[src/rtl/seg_pkg.sv]
// Shared segment definitions for the 7-segment scan driver.
// Bit order of seg_t is a (MSB) .. g (LSB), so '0' decodes to 7'h7E.
package seg_pkg;

    typedef struct packed {
        logic a;
        logic b;
        logic c;
        logic d;
        logic e;
        logic f;
        logic g;
    } seg_t;

    localparam seg_t OFF_DIGIT  = seg_t'(7'b000_0000);
    localparam seg_t DASH_DIGIT = seg_t'(7'b000_0001);

endpackage

[src/rtl/seg_decode.sv]
// BCD to 7-segment decoder. Codes 10..15 are shown as a dash (segment g).
module seg_decode
    import seg_pkg::*;
(
    input  logic [3:0] bcd_i,
    output seg_t       seg_o
);

    // Pure lookup; the caller decides whether the digit is lit.
    always_comb begin
        seg_o = DASH_DIGIT;
        case (bcd_i)
            4'd0: seg_o = seg_t'(7'h7E);
            4'd1: seg_o = seg_t'(7'h30);
            4'd2: seg_o = seg_t'(7'h6D);
            4'd3: seg_o = seg_t'(7'h79);
            4'd4: seg_o = seg_t'(7'h33);
            4'd5: seg_o = seg_t'(7'h5B);
            4'd6: seg_o = seg_t'(7'h5F);
            4'd7: seg_o = seg_t'(7'h70);
            4'd8: seg_o = seg_t'(7'h7F);
            4'd9: seg_o = seg_t'(7'h7B);
            default: seg_o = DASH_DIGIT;
        endcase
    end

endmodule

[src/rtl/seg_scan_driver.sv]
// Multiplexed 7-segment scan driver with frame-synchronous double buffering,
// per-digit blank/flash and 4-level PWM brightness.
// Optional macro SEG_SCAN_DEADTIME_EN: blanks the first two cycles of every
// digit slot to suppress ghosting between adjacent digits.
module seg_scan_driver
    import seg_pkg::*;
#(
    parameter int NUM_DIGITS   = 8,
    parameter int SCAN_DIV     = 1024,
    parameter int BLINK_FRAMES = 64
) (
    input  logic                       clk,
    input  logic                       rst,
    input  logic                       load_valid,
    output logic                       load_ready,
    input  logic [NUM_DIGITS-1:0][3:0] load_bcd,
    input  logic [NUM_DIGITS-1:0]      load_blank,
    input  logic [NUM_DIGITS-1:0]      load_flash,
    input  logic [1:0]                 brightness,
    output logic [6:0]                 seg_out,
    output logic [NUM_DIGITS-1:0]      dig_en,
    output logic                       frame_start
);

    localparam int SW = $clog2(SCAN_DIV);
    localparam int DW = $clog2(NUM_DIGITS);
    localparam int FW = (BLINK_FRAMES > 1) ? $clog2(BLINK_FRAMES) : 1;

    // Lit window length in cycles for a brightness code.
    function automatic logic [SW:0] on_time(input logic [1:0] b);
        return (SW+1)'((int'(b) + 1) * (SCAN_DIV / 4));
    endfunction

    // Scan counters
    logic [SW-1:0] slot_q, slot_d;
    logic [DW-1:0] dig_q, dig_d;
    logic [FW-1:0] frame_q, frame_d;
    logic          blink_q, blink_d;

    // Buffers
    logic                       pending_q;
    logic [NUM_DIGITS-1:0][3:0] shd_bcd_q, act_bcd_q;
    logic [NUM_DIGITS-1:0]      shd_blank_q, act_blank_q;
    logic [NUM_DIGITS-1:0]      shd_flash_q, act_flash_q;
    logic [1:0]                 bright_q;

    // Outputs
    seg_t                  seg_q, seg_d;
    logic [NUM_DIGITS-1:0] dig_en_q, dig_en_d;
    logic                  fs_q, fs_d;

    logic       slot_end, dig_last, frame_last, frame_begin, frame_end, xfer, lit;
    logic [1:0] eff_bright;
    logic [3:0] sel_bcd;
    seg_t       dec_seg;

    assign slot_end    = (slot_q == SW'(SCAN_DIV - 1));
    assign dig_last    = (dig_q == DW'(NUM_DIGITS - 1));
    assign frame_last  = (frame_q == FW'(BLINK_FRAMES - 1));
    assign frame_begin = (slot_q == '0) && (dig_q == '0);
    assign frame_end   = slot_end && dig_last;

    // Ready is held low during reset even though pending is already clear.
    assign load_ready = !pending_q && !rst;
    assign xfer       = load_valid && load_ready;

    // Next-state for the slot / digit / frame / blink counter chain.
    always_comb begin
        slot_d  = slot_end ? '0 : slot_q + 1'b1;
        dig_d   = dig_q;
        frame_d = frame_q;
        blink_d = blink_q;
        if (slot_end) begin
            dig_d = dig_last ? '0 : dig_q + 1'b1;
        end
        if (frame_end) begin
            frame_d = frame_last ? '0 : frame_q + 1'b1;
            if (frame_last) begin
                blink_d = ~blink_q;
            end
        end
    end

    // Counter registers.
    always_ff @(posedge clk) begin
        if (rst) begin
            slot_q  <= '0;
            dig_q   <= '0;
            frame_q <= '0;
            blink_q <= 1'b0;
        end else begin
            slot_q  <= slot_d;
            dig_q   <= dig_d;
            frame_q <= frame_d;
            blink_q <= blink_d;
        end
    end

    // Shadow capture on handshake; shadow->active only at the frame boundary.
    // Both cannot happen in one cycle: capture needs pending clear, copy needs it set.
    always_ff @(posedge clk) begin
        if (rst) begin
            pending_q   <= 1'b0;
            shd_bcd_q   <= '0;
            shd_blank_q <= '1;
            shd_flash_q <= '0;
            act_bcd_q   <= '0;
            act_blank_q <= '1;
            act_flash_q <= '0;
        end else if (xfer) begin
            pending_q   <= 1'b1;
            shd_bcd_q   <= load_bcd;
            shd_blank_q <= load_blank;
            shd_flash_q <= load_flash;
        end else if (frame_end && pending_q) begin
            pending_q   <= 1'b0;
            act_bcd_q   <= shd_bcd_q;
            act_blank_q <= shd_blank_q;
            act_flash_q <= shd_flash_q;
        end
    end

    // Brightness is latched at frame start so a frame is uniformly dimmed.
    always_ff @(posedge clk) begin
        if (rst) begin
            bright_q <= '0;
        end else if (frame_begin) begin
            bright_q <= brightness;
        end
    end

    assign sel_bcd = act_bcd_q[dig_q];

    seg_decode u_decode (
        .bcd_i (sel_bcd),
        .seg_o (dec_seg)
    );

    // Lit decision for the current slot cycle; the first frame cycle uses the
    // brightness being sampled right now rather than the stale latch.
    always_comb begin
        eff_bright = frame_begin ? brightness : bright_q;
        lit = ({1'b0, slot_q} < on_time(eff_bright))
              && !act_blank_q[dig_q]
              && !(act_flash_q[dig_q] && blink_q);
`ifdef SEG_SCAN_DEADTIME_EN
        lit = lit && (slot_q >= SW'(2));
`endif
        dig_en_d = '0;
        if (lit) begin
            dig_en_d[dig_q] = 1'b1;
        end
        seg_d = lit ? dec_seg : OFF_DIGIT;
        fs_d  = frame_begin;
    end

    // Output registers, one cycle behind the counter state.
    always_ff @(posedge clk) begin
        if (rst) begin
            seg_q    <= OFF_DIGIT;
            dig_en_q <= '0;
            fs_q     <= 1'b0;
        end else begin
            seg_q    <= seg_d;
            dig_en_q <= dig_en_d;
            fs_q     <= fs_d;
        end
    end

    assign seg_out     = seg_q;
    assign dig_en      = dig_en_q;
    assign frame_start = fs_q;

endmodule

[config.mk]
export PLATFORM = asap7
export DESIGN_NAME = seg_scan_driver
export DESIGN_NICKNAME = d
export VERILOG_FILES = /design/src/rtl/seg_pkg.sv /design/src/rtl/seg_decode.sv /design/src/rtl/seg_scan_driver.sv
export SDC_FILE = /design/constraint.sdc
export NUM_CORES = 1
export LEC_CHECK = 0
export ABC_AREA = 1
export BUFFER_PORTS_ARGS = -buffer_cell BUFx2_ASAP7_75t_R
export CAP_MARGIN = 30
export CORE_MARGIN = 1
export CORE_UTILIZATION = 64
export CORNER = TC
export CTS_BUF_LIST = BUFx16f_ASAP7_75t_R
export CTS_CLUSTER_SIZE = 24
export DETAILED_ROUTE_END_ITERATION = 10
export PLACE_DENSITY = 0.87
export SYNTH_ARGS = -nofsm -noshare
export SYNTH_HDL_FRONTEND = slang
export SYNTH_SLANG_ARGS = --single-unit
[constraint.sdc]
# times in ps, capacitances in fF
create_clock -name clk -period 760 [get_ports clk]
set_input_delay 76 -clock clk [delete_from_list [all_inputs] [get_ports clk]]
set_output_delay 76 -clock clk [all_outputs]
set_load 1 [all_outputs]
==> results.py, run 1 <==
metrics = {
    "grt": {
        "grt_pass1_vias": 6262,
        "grt_pass1_wl_mm": 2.73,
        "maximum_number_of_pins_on_one_net_before_global_route_repair": 52,
        "groute.usage.overall": 0.100,
        "grt_remaining_overflow": 0,
    },
    "worst_setup_path": {
        "r2r_start": "dig_q[0]",
        "critical_path_peak_fanout": 48,
        "critPathLaunch": "dig_q[0]",
        "rr_endpoint": "act_bcd_q[4]",
        "worstSetupEndpoint": "act_bcd_q[4]",
        "crit_path_end_kind": "flip-flop",
        "worst_ep_arrival_time_ps": 554,
        "critPathRequiredTime_ps": 809,
        "critPathKind": "flip-flop to flip-flop",
        "r2r_cells": 8,
        "timing.reg2reg.setup_slack_ps": 255,
        "worst_setup_path_start_kind": "flip-flop",
    },
    "finish": {
        "layout-drive-gt1-share": 0.174,
        "final_core_utilization": 0.732,
        "nets": 898,
        "layout.area.seq_um2": 39.4,
        "final.fill_count": 720,
        "layout-area-overhead-vs-synth_pct": 12.0,
        "multi_input_comb_area_um2": 47.9,
        "antennaDiodeCount": 0,
    },
    "timing": {
        "finalHoldViolCount": 0,
        "final-setup-viol-count": 0,
        "post-route-worst-setup-slack_ps": 255,
        "period_minus_slack_ps": 505,
        "min_period_over_period": 0.665,
        "fin_worst_skew_ps": 6.06,
        "slew-limit-headroom": 0.152,
        "final.setup.tns_ps": 0,
        "report.final.slew_viol_count": 0,
        "worst-slew-pin-transition_ps": 271,
        "timing.fmax_ghz": 1.98,
        "grt_setup_unrepaired": "no",
    },
    "place": {
        "io_buffer_count": 69,
        "gp_routability_congestion": 0.542,
        "place_hpwl_mm": 1.09,
        "place_worst_setup_slack_ps": 268,
    },
    "clocking": {
        "clockBufferDepth": 2,
        "clk_transition_reported_paths_ps": 11,
        "clkSinkCount": 135,
        "clkLatencyLatePin_ps": 60,
        "numCtsBuffers": 17,
        "postCtsResizedCells": 0,
        "cts_root_buffer": "BUFx16f_ASAP7_75t_R",
        "cts-hold-fix-buffers": 0,
        "ctsHtreeMaxLevel": 4,
        "cts_tree": "done",
        "post_cts.repair.setup_buffers": 0,
    },
    "die": {
        "floorplan.rows": 45,
        "floorplan_core_area_um2": 150,
        "i_o_pins": 70,
        "dieArea_um2": 206,
        "die_height_um": 14.4,
        "start_util": 0.653,
        "die_x_um": 14.4,
    },
    "power": {
        "ir_worst_vdd_mv": 1.79,
        "power.density_cell_area_nw_per_um2": 5060,
        "cellLeakagePower_uw": 0.101,
    },
    "detailed_routing": {
        "vias_per_cell": 6.61,
        "first_iter_violations": 203,
        "firstDrtPassIters": 4,
        "detail-route-antenna-nets": 0,
        "routed_wirelength_mm": 1.61,
        "vias": 6271,
        "drc": 0,
        "routedWlPerCell_um": 1.70,
    },
    "synth": {
        "syn-instance-count": 800,
        "synth_sequential_area_ratio": 0.403,
        "synth_top_area_share": 0.403,
        "synthesized_area_per_cell_um2": 0.122,
        "synth_top_cells_by_count": "DFFHQNx1_ASAP7_75t_R (135), INVx1_ASAP7_75t_R (135), NAND2x1_ASAP7_75t_R (89)",
        "post_synth_main_area_contributors": "DFFHQNx1_ASAP7_75t_R (40%), AOI21x1_ASAP7_75t_R (8.2%), OAI21x1_ASAP7_75t_R (8.1%), NAND2x1_ASAP7_75t_R (8.0%), NOR2x1_ASAP7_75t_R (7.1%)",
        "ys_seq_elements": 135,
        "synth.yosys.warnings": 1,
        "synth_async_sr_flop_share": 0,
        "post_synth_num_cell_types": 28,
        "synth_top_cell_by_area": "DFFHQNx1_ASAP7_75t_R",
        "ys.flop_type": "DFFHQNx1_ASAP7_75t_R",
        "post_synthesis_cell_area_um2": 97.7,
        "synthesized_net_count": 853,
    },
    "run": {
        "maximum_capacitance_violations": 0,
    },
    "worst_hold_path": {
        "hp-class": "input port to flip-flop",
        "timing.hold.worst_path_depth": 2,
    },
    "status": {
        "status": "completed",
    },
}
metrics by stage:
step,cell area (um^2),instances,hold slack (ps),power [uW]
after floorplan,97.7,800,62.7,259
after global placement,102,915,64.0,265
after detailed placement,102,916,64.7,266
after CTS,109,948,36.2,555
after global routing,109,948,34.5,564
final,109,948,38.3,554
sequential cells by signal, summed over array words and instances (netlist names), 2 cells and up:
signal and cells:
seg_out 7, shd_blank_q 8, frame_q 6, bright_q 2, slot_q 10, shd_bcd_q 32
act_blank_q 8, dig_en 8, shd_flash_q 8, act_bcd_q 32, dig_q 3, act_flash_q 8
cells by family (layout without fill, tap and decap cells):
group / count (synthesis) / in the layout / share of synthesized area
flops: 135 / 135 / 0.403
buf+inv: 187 / 245 / 0.107
compound gates: 206 / 206 / 0.228
simple gates: 269 / 269 / 0.258
xor+xnor: 3 / 3 / 0.00492
metal layers:
layer | routed length [um] | vias to the layer above | track usage
M1 | - | 2605 | -
M2 | 591 | 3353 | 0.205
M3 | 848 | 261 | 0.215
M4 | 119 | 52 | 0.0356
M5 | 50 | 0 | 0.0296
M6 | 0 | 0 | 0
M7 | 0 | - | 0
cells in the final DEF (no fill, tap or decap), drive strengths merged:
| master | count |
|---|---|
| AND2 | 8 |
| AND3 | 58 |
| AO21 | 54 |
| AOI21 | 69 |
| BUF | 96 |
| DFFHQN | 135 |
| INV | 149 |
| NAND2 | 92 |
| NAND3 | 5 |
| NOR2 | 83 |
| NOR3 | 5 |
| OA21 | 15 |
| OAI21 | 68 |
| OR3 | 16 |
| OR4 | 2 |
| XOR2 | 3 |
area by class of cell:
| class | instances | area share |
|---|---|---|
| inverter | 138 | 0.0561 |
| multi-input combinational | 478 | 0.438 |
| clock buffer | 21 | 0.0616 |
| tap | 90 | 0.0240 |
| timing repair buffer | 75 | 0.0541 |
| clock inverter | 11 | 0.00693 |
| sequential | 135 | 0.360 |
where the power goes:
group	leakage, uW	switching [uW]	internal [uW]
registers	0.0298	2.65	222
clock network	0.0115	99.5	193
logic	0.0599	22.4	14.3
worst min path at each step:
stage             startpoint       endpoint  slack [ps]
6_report        load_bcd[24]  shd_bcd_q[24]          38
5_1_grt         load_bcd[10]  shd_bcd_q[10]          34
4_1_cts         load_bcd[10]  shd_bcd_q[10]          36
3_5_place_dp   act_bcd_q[17]  act_bcd_q[17]          65
3_3_place_gp   act_bcd_q[17]  act_bcd_q[17]          64
2_1_floorplan    bright_q[0]    bright_q[0]          63
critical path, cell delays in order, from the launching register on:
cell                  delay (ps)
DFFHQNx1_ASAP7_75t_R          49
BUFx3_ASAP7_75t_R             60
INVx2_ASAP7_75t_R             93
NAND2x1_ASAP7_75t_R           41
NOR2x1_ASAP7_75t_R            32
NAND3x2_ASAP7_75t_R           39
NOR2x2_ASAP7_75t_R           100
NAND2x1_ASAP7_75t_R           46
AOI21x1_ASAP7_75t_R           15
Power figures use the tool's default switching activity.
==> run 2: changes to the inputs <==
--- a/config.mk
+++ b/config.mk
@@ -9,12 +9,12 @@
 export BUFFER_PORTS_ARGS = -buffer_cell BUFx2_ASAP7_75t_R
 export CAP_MARGIN = 30
 export CORE_MARGIN = 1
-export CORE_UTILIZATION = 64
+export CORE_UTILIZATION = 54
 export CORNER = TC
 export CTS_BUF_LIST = BUFx16f_ASAP7_75t_R
 export CTS_CLUSTER_SIZE = 24
 export DETAILED_ROUTE_END_ITERATION = 10
-export PLACE_DENSITY = 0.87
+export PLACE_DENSITY = 0.78
 export SYNTH_ARGS = -nofsm -noshare
 export SYNTH_HDL_FRONTEND = slang
 export SYNTH_SLANG_ARGS = --single-unit
==> constraint.sdc (replaced) <==
# times in ps, capacitances in fF
create_clock -name clk -period 400 [get_ports clk]
set_input_delay 40 -clock clk [delete_from_list [all_inputs] [get_ports clk]]
set_output_delay 40 -clock clk [all_outputs]
set_load 1 [all_outputs]
==> run 2 against run 1 <==
Effect of this change: critical endpoint is now act_bcd_q[1]; clock power increased by 74%; sequential power increased by 90%; via count decreased by 1.3%; routed wire length decreased by 3.9%; register-to-register slack got worse by 190 ps; combinational power increased by 93%; setup slack got worse by 190 ps; flip-flop and latch count unchanged; critical path depth decreased by 1.
==> results.py, run 2 (synthesis gave the netlist of run 1 again) <==
metrics = {
    "detailed_routing": {
        "firstDrtPassIters": 4,
        "routed_wirelength_mm": 1.55,
        "drc": 0,
        "detail-route-antenna-nets": 0,
        "first_iter_violations": 169,
        "vias_per_cell": 6.28,
        "routedWlPerCell_um": 1.57,
        "vias": 6189,
    },
    "place": {
        "gp_routability_congestion": 0.541,
        "io_buffer_count": 69,
        "place_hpwl_mm": 1.06,
        "post_placement_cell_area_um2": 103,
    },
    "worst_setup_path": {
        "worst_ep_arrival_time_ps": 377,
        "critical_path_peak_fanout": 43,
        "crit_path_end_kind": "flip-flop",
        "critPathRequiredTime_ps": 440,
        "worst_setup_path_start_kind": "flip-flop",
        "critPathKind": "flip-flop to flip-flop",
    },
    "timing": {
        "min_period_over_period": 0.843,
        "period_minus_slack_ps": 337,
        "final.setup.tns_ps": 0,
        "fin_worst_skew_ps": 9.36,
        "finalHoldViolCount": 0,
        "report.final.slew_viol_count": 0,
        "slew-limit-headroom": 0.414,
        "worst-slew-pin-transition_ps": 187,
        "grt_setup_unrepaired": "no",
        "timing.fmax_ghz": 2.96,
        "final-setup-viol-count": 0,
    },
    "clocking": {
        "cts_tree": "done",
        "ctsHtreeMaxLevel": 4,
        "numCtsBuffers": 17,
        "cts_root_buffer": "BUFx16f_ASAP7_75t_R",
        "clk_transition_reported_paths_ps": 12,
        "clkLatencyLatePin_ps": 62,
        "postCtsResizedCells": 0,
        "clkSinkCount": 135,
        "clockBufferDepth": 2,
    },
    "finish": {
        "final_core_utilization": 0.627,
        "antennaDiodeCount": 0,
        "layout-area-overhead-vs-synth_pct": 13.7,
        "layout.cells.most_common": "INVx1_ASAP7_75t_R",
        "fin_area_um2": 111,
        "nets": 928,
        "mostFrequentLayoutCells": "INVx1_ASAP7_75t_R (136), DFFHQNx1_ASAP7_75t_R (134), BUFx2_ASAP7_75t_R (90)",
        "layout-drive-gt1-share": 0.198,
        "reg.largest.list": "act_bcd_q x32, shd_bcd_q x32, slot_q x10",
    },
    "power": {
        "clock_power_share": 0.505,
        "power.density_cell_area_nw_per_um2": 9050,
        "p_seq_frac": 0.425,
        "switchingPower_uw": 225,
        "ir_worst_vdd_mv": 4.11,
        "cellLeakagePower_uw": 0.103,
        "part_of_the_total_power_dissipated_in_combinational_logic": 0.071,
        "netSwitchingFraction": 0.223,
        "power.internal_uw": 781,
    },
    "grt": {
        "grt_remaining_overflow": 0,
        "grt_pass1_vias": 6056,
        "groute.usage.overall": 0.0841,
        "grt_pass1_wl_mm": 2.67,
        "maximum_number_of_pins_on_one_net_before_global_route_repair": 51,
    },
    "die": {
        "die_x_um": 15.5,
        "floorplan_core_area_um2": 177,
        "i_o_pins": 70,
        "floorplan.rows": 49,
        "start_util": 0.552,
        "dieArea_um2": 239,
        "die_height_um": 15.5,
    },
    "run": {
        "maximum_capacitance_violations": 0,
    },
    "status": {
        "status": "completed",
    },
    "worst_hold_path": {
        "hp-class": "input port to flip-flop",
    },
}
-- run 2: cell count changes in the layout (fill, tap and decap cells not counted) --
cell	change
BUFx6f_ASAP7_75t_R	+3
BUFx3_ASAP7_75t_R	+6
INVx1_ASAP7_75t_R	+2
INVx2_ASAP7_75t_R	+4
BUFx24_ASAP7_75t_R	-1
BUFx2_ASAP7_75t_R	+22
BUFx16f_ASAP7_75t_R	-2
INVx5_ASAP7_75t_R	-1
INVx3_ASAP7_75t_R	-4
-- run 2: what timing repair did --
item	CTS	global route
hold buffers	18	4
hold endpoints to repair	18	4
setup buffers	0	0
-- run 2: final cells by class --
cell class | count | area (um^2)
well taps | 98 | 2.86
inverters | 138 | 6.14
multi-input cells | 478 | 47.9
flip-flops and latches | 135 | 39.4
fillers | 948 | 66.1
clock buffers | 19 | 6.09
repair buffers | 105 | 8.05
clock inverters | 12 | 0.685
-- run 2: worst paths after layout --
kind                                       end      startpoint  slack, ps  cells after the start
worst max-delay path              act_bcd_q[1]        dig_q[0]         63                      7
worst min-delay path            shd_flash_q[5]   load_flash[5]          1                      2
worst max register to register    act_bcd_q[1]        dig_q[0]         63                      7
worst min register to register  act_blank_q[7]  shd_blank_q[7]         61                      3
-- run 2: per-stage QoR --
step	power (uW)	hold WS [ps]	setup slack, ps	cells
2_1_floorplan	492	48.2	118	800
3_3_place_gp	504	64.7	67.0	932
3_5_place_dp	504	64.6	67.0	932
4_1_cts	1010	0.0542	67.8	981
5_1_grt	1030	0.252	52.2	985
6_report	1010	1.50	62.7	985
-- run 2: per-layer routing --
metal  vias up  routed length [um]  track usage
M4          49                 104       0.0308
M2        3271                 633        0.188
M6           0                   0            0
M5           0                  53       0.0271
M3         205                 757        0.165
M7           -                   0            0
M1        2664                   -            -
-- run 2: power by group through the flow --
stage / logic, uW / registers [uW] / clock network (uW)
finish: 70.9 / 427 / 507
global placement: 67.2 / 437 / 0
CTS: 70.7 / 428 / 511
global route: 75.1 / 427 / 526
floorplan: 56.6 / 436 / 0
detailed placement: 67.5 / 437 / 0
-- run 2: critical path, stage by stage (launching register included) --
cell and delay (ps):
DFFHQNx1_ASAP7_75t_R 56, INVx2_ASAP7_75t_R 37, NAND2x1_ASAP7_75t_R 28, NOR2x1_ASAP7_75t_R 27
NAND3x2_ASAP7_75t_R 32, BUFx3_ASAP7_75t_R 81, OAI21x1_ASAP7_75t_R 27, AOI21x1_ASAP7_75t_R 15
==> run 3: changes to the inputs <==
--- a/config.mk
+++ b/config.mk
@@ -9,12 +9,12 @@
 export BUFFER_PORTS_ARGS = -buffer_cell BUFx2_ASAP7_75t_R
 export CAP_MARGIN = 30
 export CORE_MARGIN = 1
-export CORE_UTILIZATION = 54
+export CORE_UTILIZATION = 60
 export CORNER = TC
 export CTS_BUF_LIST = BUFx16f_ASAP7_75t_R
 export CTS_CLUSTER_SIZE = 24
 export DETAILED_ROUTE_END_ITERATION = 10
-export PLACE_DENSITY = 0.78
+export PLACE_DENSITY = 0.82
 export SYNTH_ARGS = -nofsm -noshare
 export SYNTH_HDL_FRONTEND = slang
 export SYNTH_SLANG_ARGS = --single-unit
==> constraint.sdc (replaced) <==
# times in ps, capacitances in fF
create_clock -name clk -period 315 [get_ports clk]
set_input_delay 31.5 -clock clk [delete_from_list [all_inputs] [get_ports clk]]
set_output_delay 31.5 -clock clk [all_outputs]
set_load 1 [all_outputs]
==> run 3 against run 2 <==
Effect of this change: sequential power grew 27%; power up 30%; first-iteration DRC count is 14% higher; critical path depth increased by 2; flip-flop and latch count unchanged; design area increased by 3.5%; utilization up 10 points; maximum frequency increased by 10%.
==> results.py, run 3 (synthesis gave the netlist of run 1 again) <==
metrics = {
    "place": {
        "gp_routability_congestion": 0.535,
        "post_placement_cell_area_um2": 104,
        "place_hpwl_mm": 1.16,
        "io_buffer_count": 69,
    },
    "die": {
        "floorplan_core_area_um2": 158,
        "i_o_pins": 70,
        "die_x_um": 14.8,
        "die_height_um": 14.8,
        "floorplan.rows": 46,
        "start_util": 0.620,
        "dieArea_um2": 218,
    },
    "timing": {
        "period_minus_slack_ps": 306,
        "report.final.slew_viol_count": 0,
        "finalHoldViolCount": 0,
        "fin_worst_skew_ps": 8.03,
        "hold_ws_ps": 0.567,
        "final-setup-viol-count": 0,
        "grt_setup_unrepaired": "yes",
        "worst-slew-pin-transition_ps": 129,
        "timing.fmax_ghz": 3.27,
        "min_period_over_period": 0.972,
        "slew-limit-headroom": 0.597,
    },
    "power": {
        "ir_worst_vdd_mv": 4.37,
        "power.density_cell_area_nw_per_um2": 11300,
        "cellLeakagePower_uw": 0.110,
    },
    "detailed_routing": {
        "drc": 0,
        "first_iter_violations": 192,
        "detail-route-antenna-nets": 0,
        "routedWlPerCell_um": 1.66,
        "firstDrtPassIters": 4,
        "vias": 6673,
        "vias_per_cell": 6.52,
        "routed_wirelength_mm": 1.70,
    },
    "worst_setup_path": {
        "worst_path_dominant_cell_family": "simple AND/OR/NAND/NOR gates",
        "critPathBufInv": 3,
        "crit_path_cell_trace": "INVx2 > BUFx6f > NAND2x1 > NOR2x1 > NAND3x2 > NOR2x2 > BUFx6f > NAND2x1 > AOI21x1",
        "cpMaxStageDelayCell": "DFFHQNx1_ASAP7_75t_R",
        "worst_ep_arrival_time_ps": 354,
        "crit_path_end_kind": "flip-flop",
        "critPathKind": "flip-flop to flip-flop",
        "cp_slowest_stage_delay_ps": 57,
        "worst_setup_path_start_kind": "flip-flop",
        "critPathRequiredTime_ps": 363,
        "critical_path_peak_fanout": 39,
    },
    "finish": {
        "layout-drive-gt1-share": 0.240,
        "nets": 972,
        "reg.largest.list": "act_bcd_q x32, shd_bcd_q x32, slot_q x10",
        "antennaDiodeCount": 0,
        "mostFrequentLayoutCells": "INVx1_ASAP7_75t_R (134), DFFHQNx1_ASAP7_75t_R (134), BUFx2_ASAP7_75t_R (116)",
        "layout-area-overhead-vs-synth_pct": 17.7,
        "fin_area_um2": 115,
    },
    "grt": {
        "grt_pass1_wl_mm": 2.88,
        "maximum_number_of_pins_on_one_net_before_global_route_repair": 51,
        "grt_pass1_vias": 6618,
        "grt_remaining_overflow": 0,
        "groute.usage.overall": 0.102,
    },
    "run": {
        "maximum_capacitance_violations": 0,
    },
    "worst_hold_path": {
        "hp-class": "input port to flip-flop",
    },
    "clocking": {
        "cts_root_buffer": "BUFx16f_ASAP7_75t_R",
        "clkLatencyLatePin_ps": 61,
        "cts_tree": "done",
        "clk_transition_reported_paths_ps": 11,
        "clockBufferDepth": 2,
        "ctsHtreeMaxLevel": 4,
        "numCtsBuffers": 17,
        "clkSinkCount": 135,
    },
    "status": {
        "status": "completed",
    },
}
[run 3: changes by cell type in the layout (fill, tap and decap cells not counted), moves of 2 or more]
cell / change
BUFx2_ASAP7_75t_R: +26
BUFx6f_ASAP7_75t_R: +4
INVx1_ASAP7_75t_R: -2
INVx5_ASAP7_75t_R: +3
BUFx3_ASAP7_75t_R: +13
[run 3: path summary, 6_finish.rpt]
path / start / endpoint / slack (ps) / cells past startpoint
worst max register to register: dig_q[0] / act_bcd_q[26] / 9 / 9
worst min-delay path: rst / act_blank_q[2] / 0.6 / 3
worst min register to register: shd_blank_q[6] / act_blank_q[6] / 60 / 3
worst max-delay path: dig_q[0] / act_bcd_q[26] / 9 / 9
[run 3: per-layer routing]
| metal | vias up | share of wire | global-route usage | wire (um) |
|---|---|---|---|---|
| M5 | 0 | 0.028 | 0.0300 | 48 |
| M7 | - | 0 | 0 | 0 |
| M6 | 0 | 0 | 0 | 0 |
| M3 | 313 | 0.53 | 0.220 | 901 |
| M4 | 63 | 0.088 | 0.0343 | 149 |
| M1 | 2753 | - | - | - |
| M2 | 3544 | 0.35 | 0.209 | 597 |
[run 3: timing repair]
| item | 4_1_cts | 5_1_grt |
|---|---|---|
| gates resized for setup | 0 | 1 |
| setup buffers | 0 | 6 |
| endpoints found under the hold margin | 48 | 0 |
| endpoints found under the setup margin | 0 | 30 |
| hold buffers | 48 | 0 |
[run 3: final cells by class]
class,count,area [um^2]
clock buffer,19,6.09
clock inverter,13,0.904
fill,741,42.6
inverter,138,6.14
multi-input combinational,478,47.9
sequential,135,39.4
tap,92,2.68
timing repair buffer,149,11.9
[run 3: report_power, final]
part | leakage, uW | switching, uW | internal [uW]
sequential | 0.0298 | 6.91 | 536
combinational | 0.0695 | 56.5 | 42.2
clock | 0.0106 | 239 | 424
[run 3: tightest hold or removal path: stages]
cell and delay [ps]:
BUFx3_ASAP7_75t_R 22, AOI21x1_ASAP7_75t_R 11, NAND2x1_ASAP7_75t_R 8
[run 3: stage by stage]
| step | worst slack [ps] | std cells | power [uW] | util | setup TNS, ps |
|---|---|---|---|---|---|
| floorplan | 33.5 | 800 | 625 | - | 0 |
| global placement | 16.3 | 938 | 641 | 0.659 | 0 |
| detailed placement | 10.7 | 938 | 643 | 0.659 | 0 |
| CTS | 0.317 | 1018 | 1300 | 0.726 | 0 |
| global route | -1.97 | 1024 | 1330 | 0.730 | -2.08 |
| finish | 8.95 | 1024 | 1300 | 0.730 | 0 |
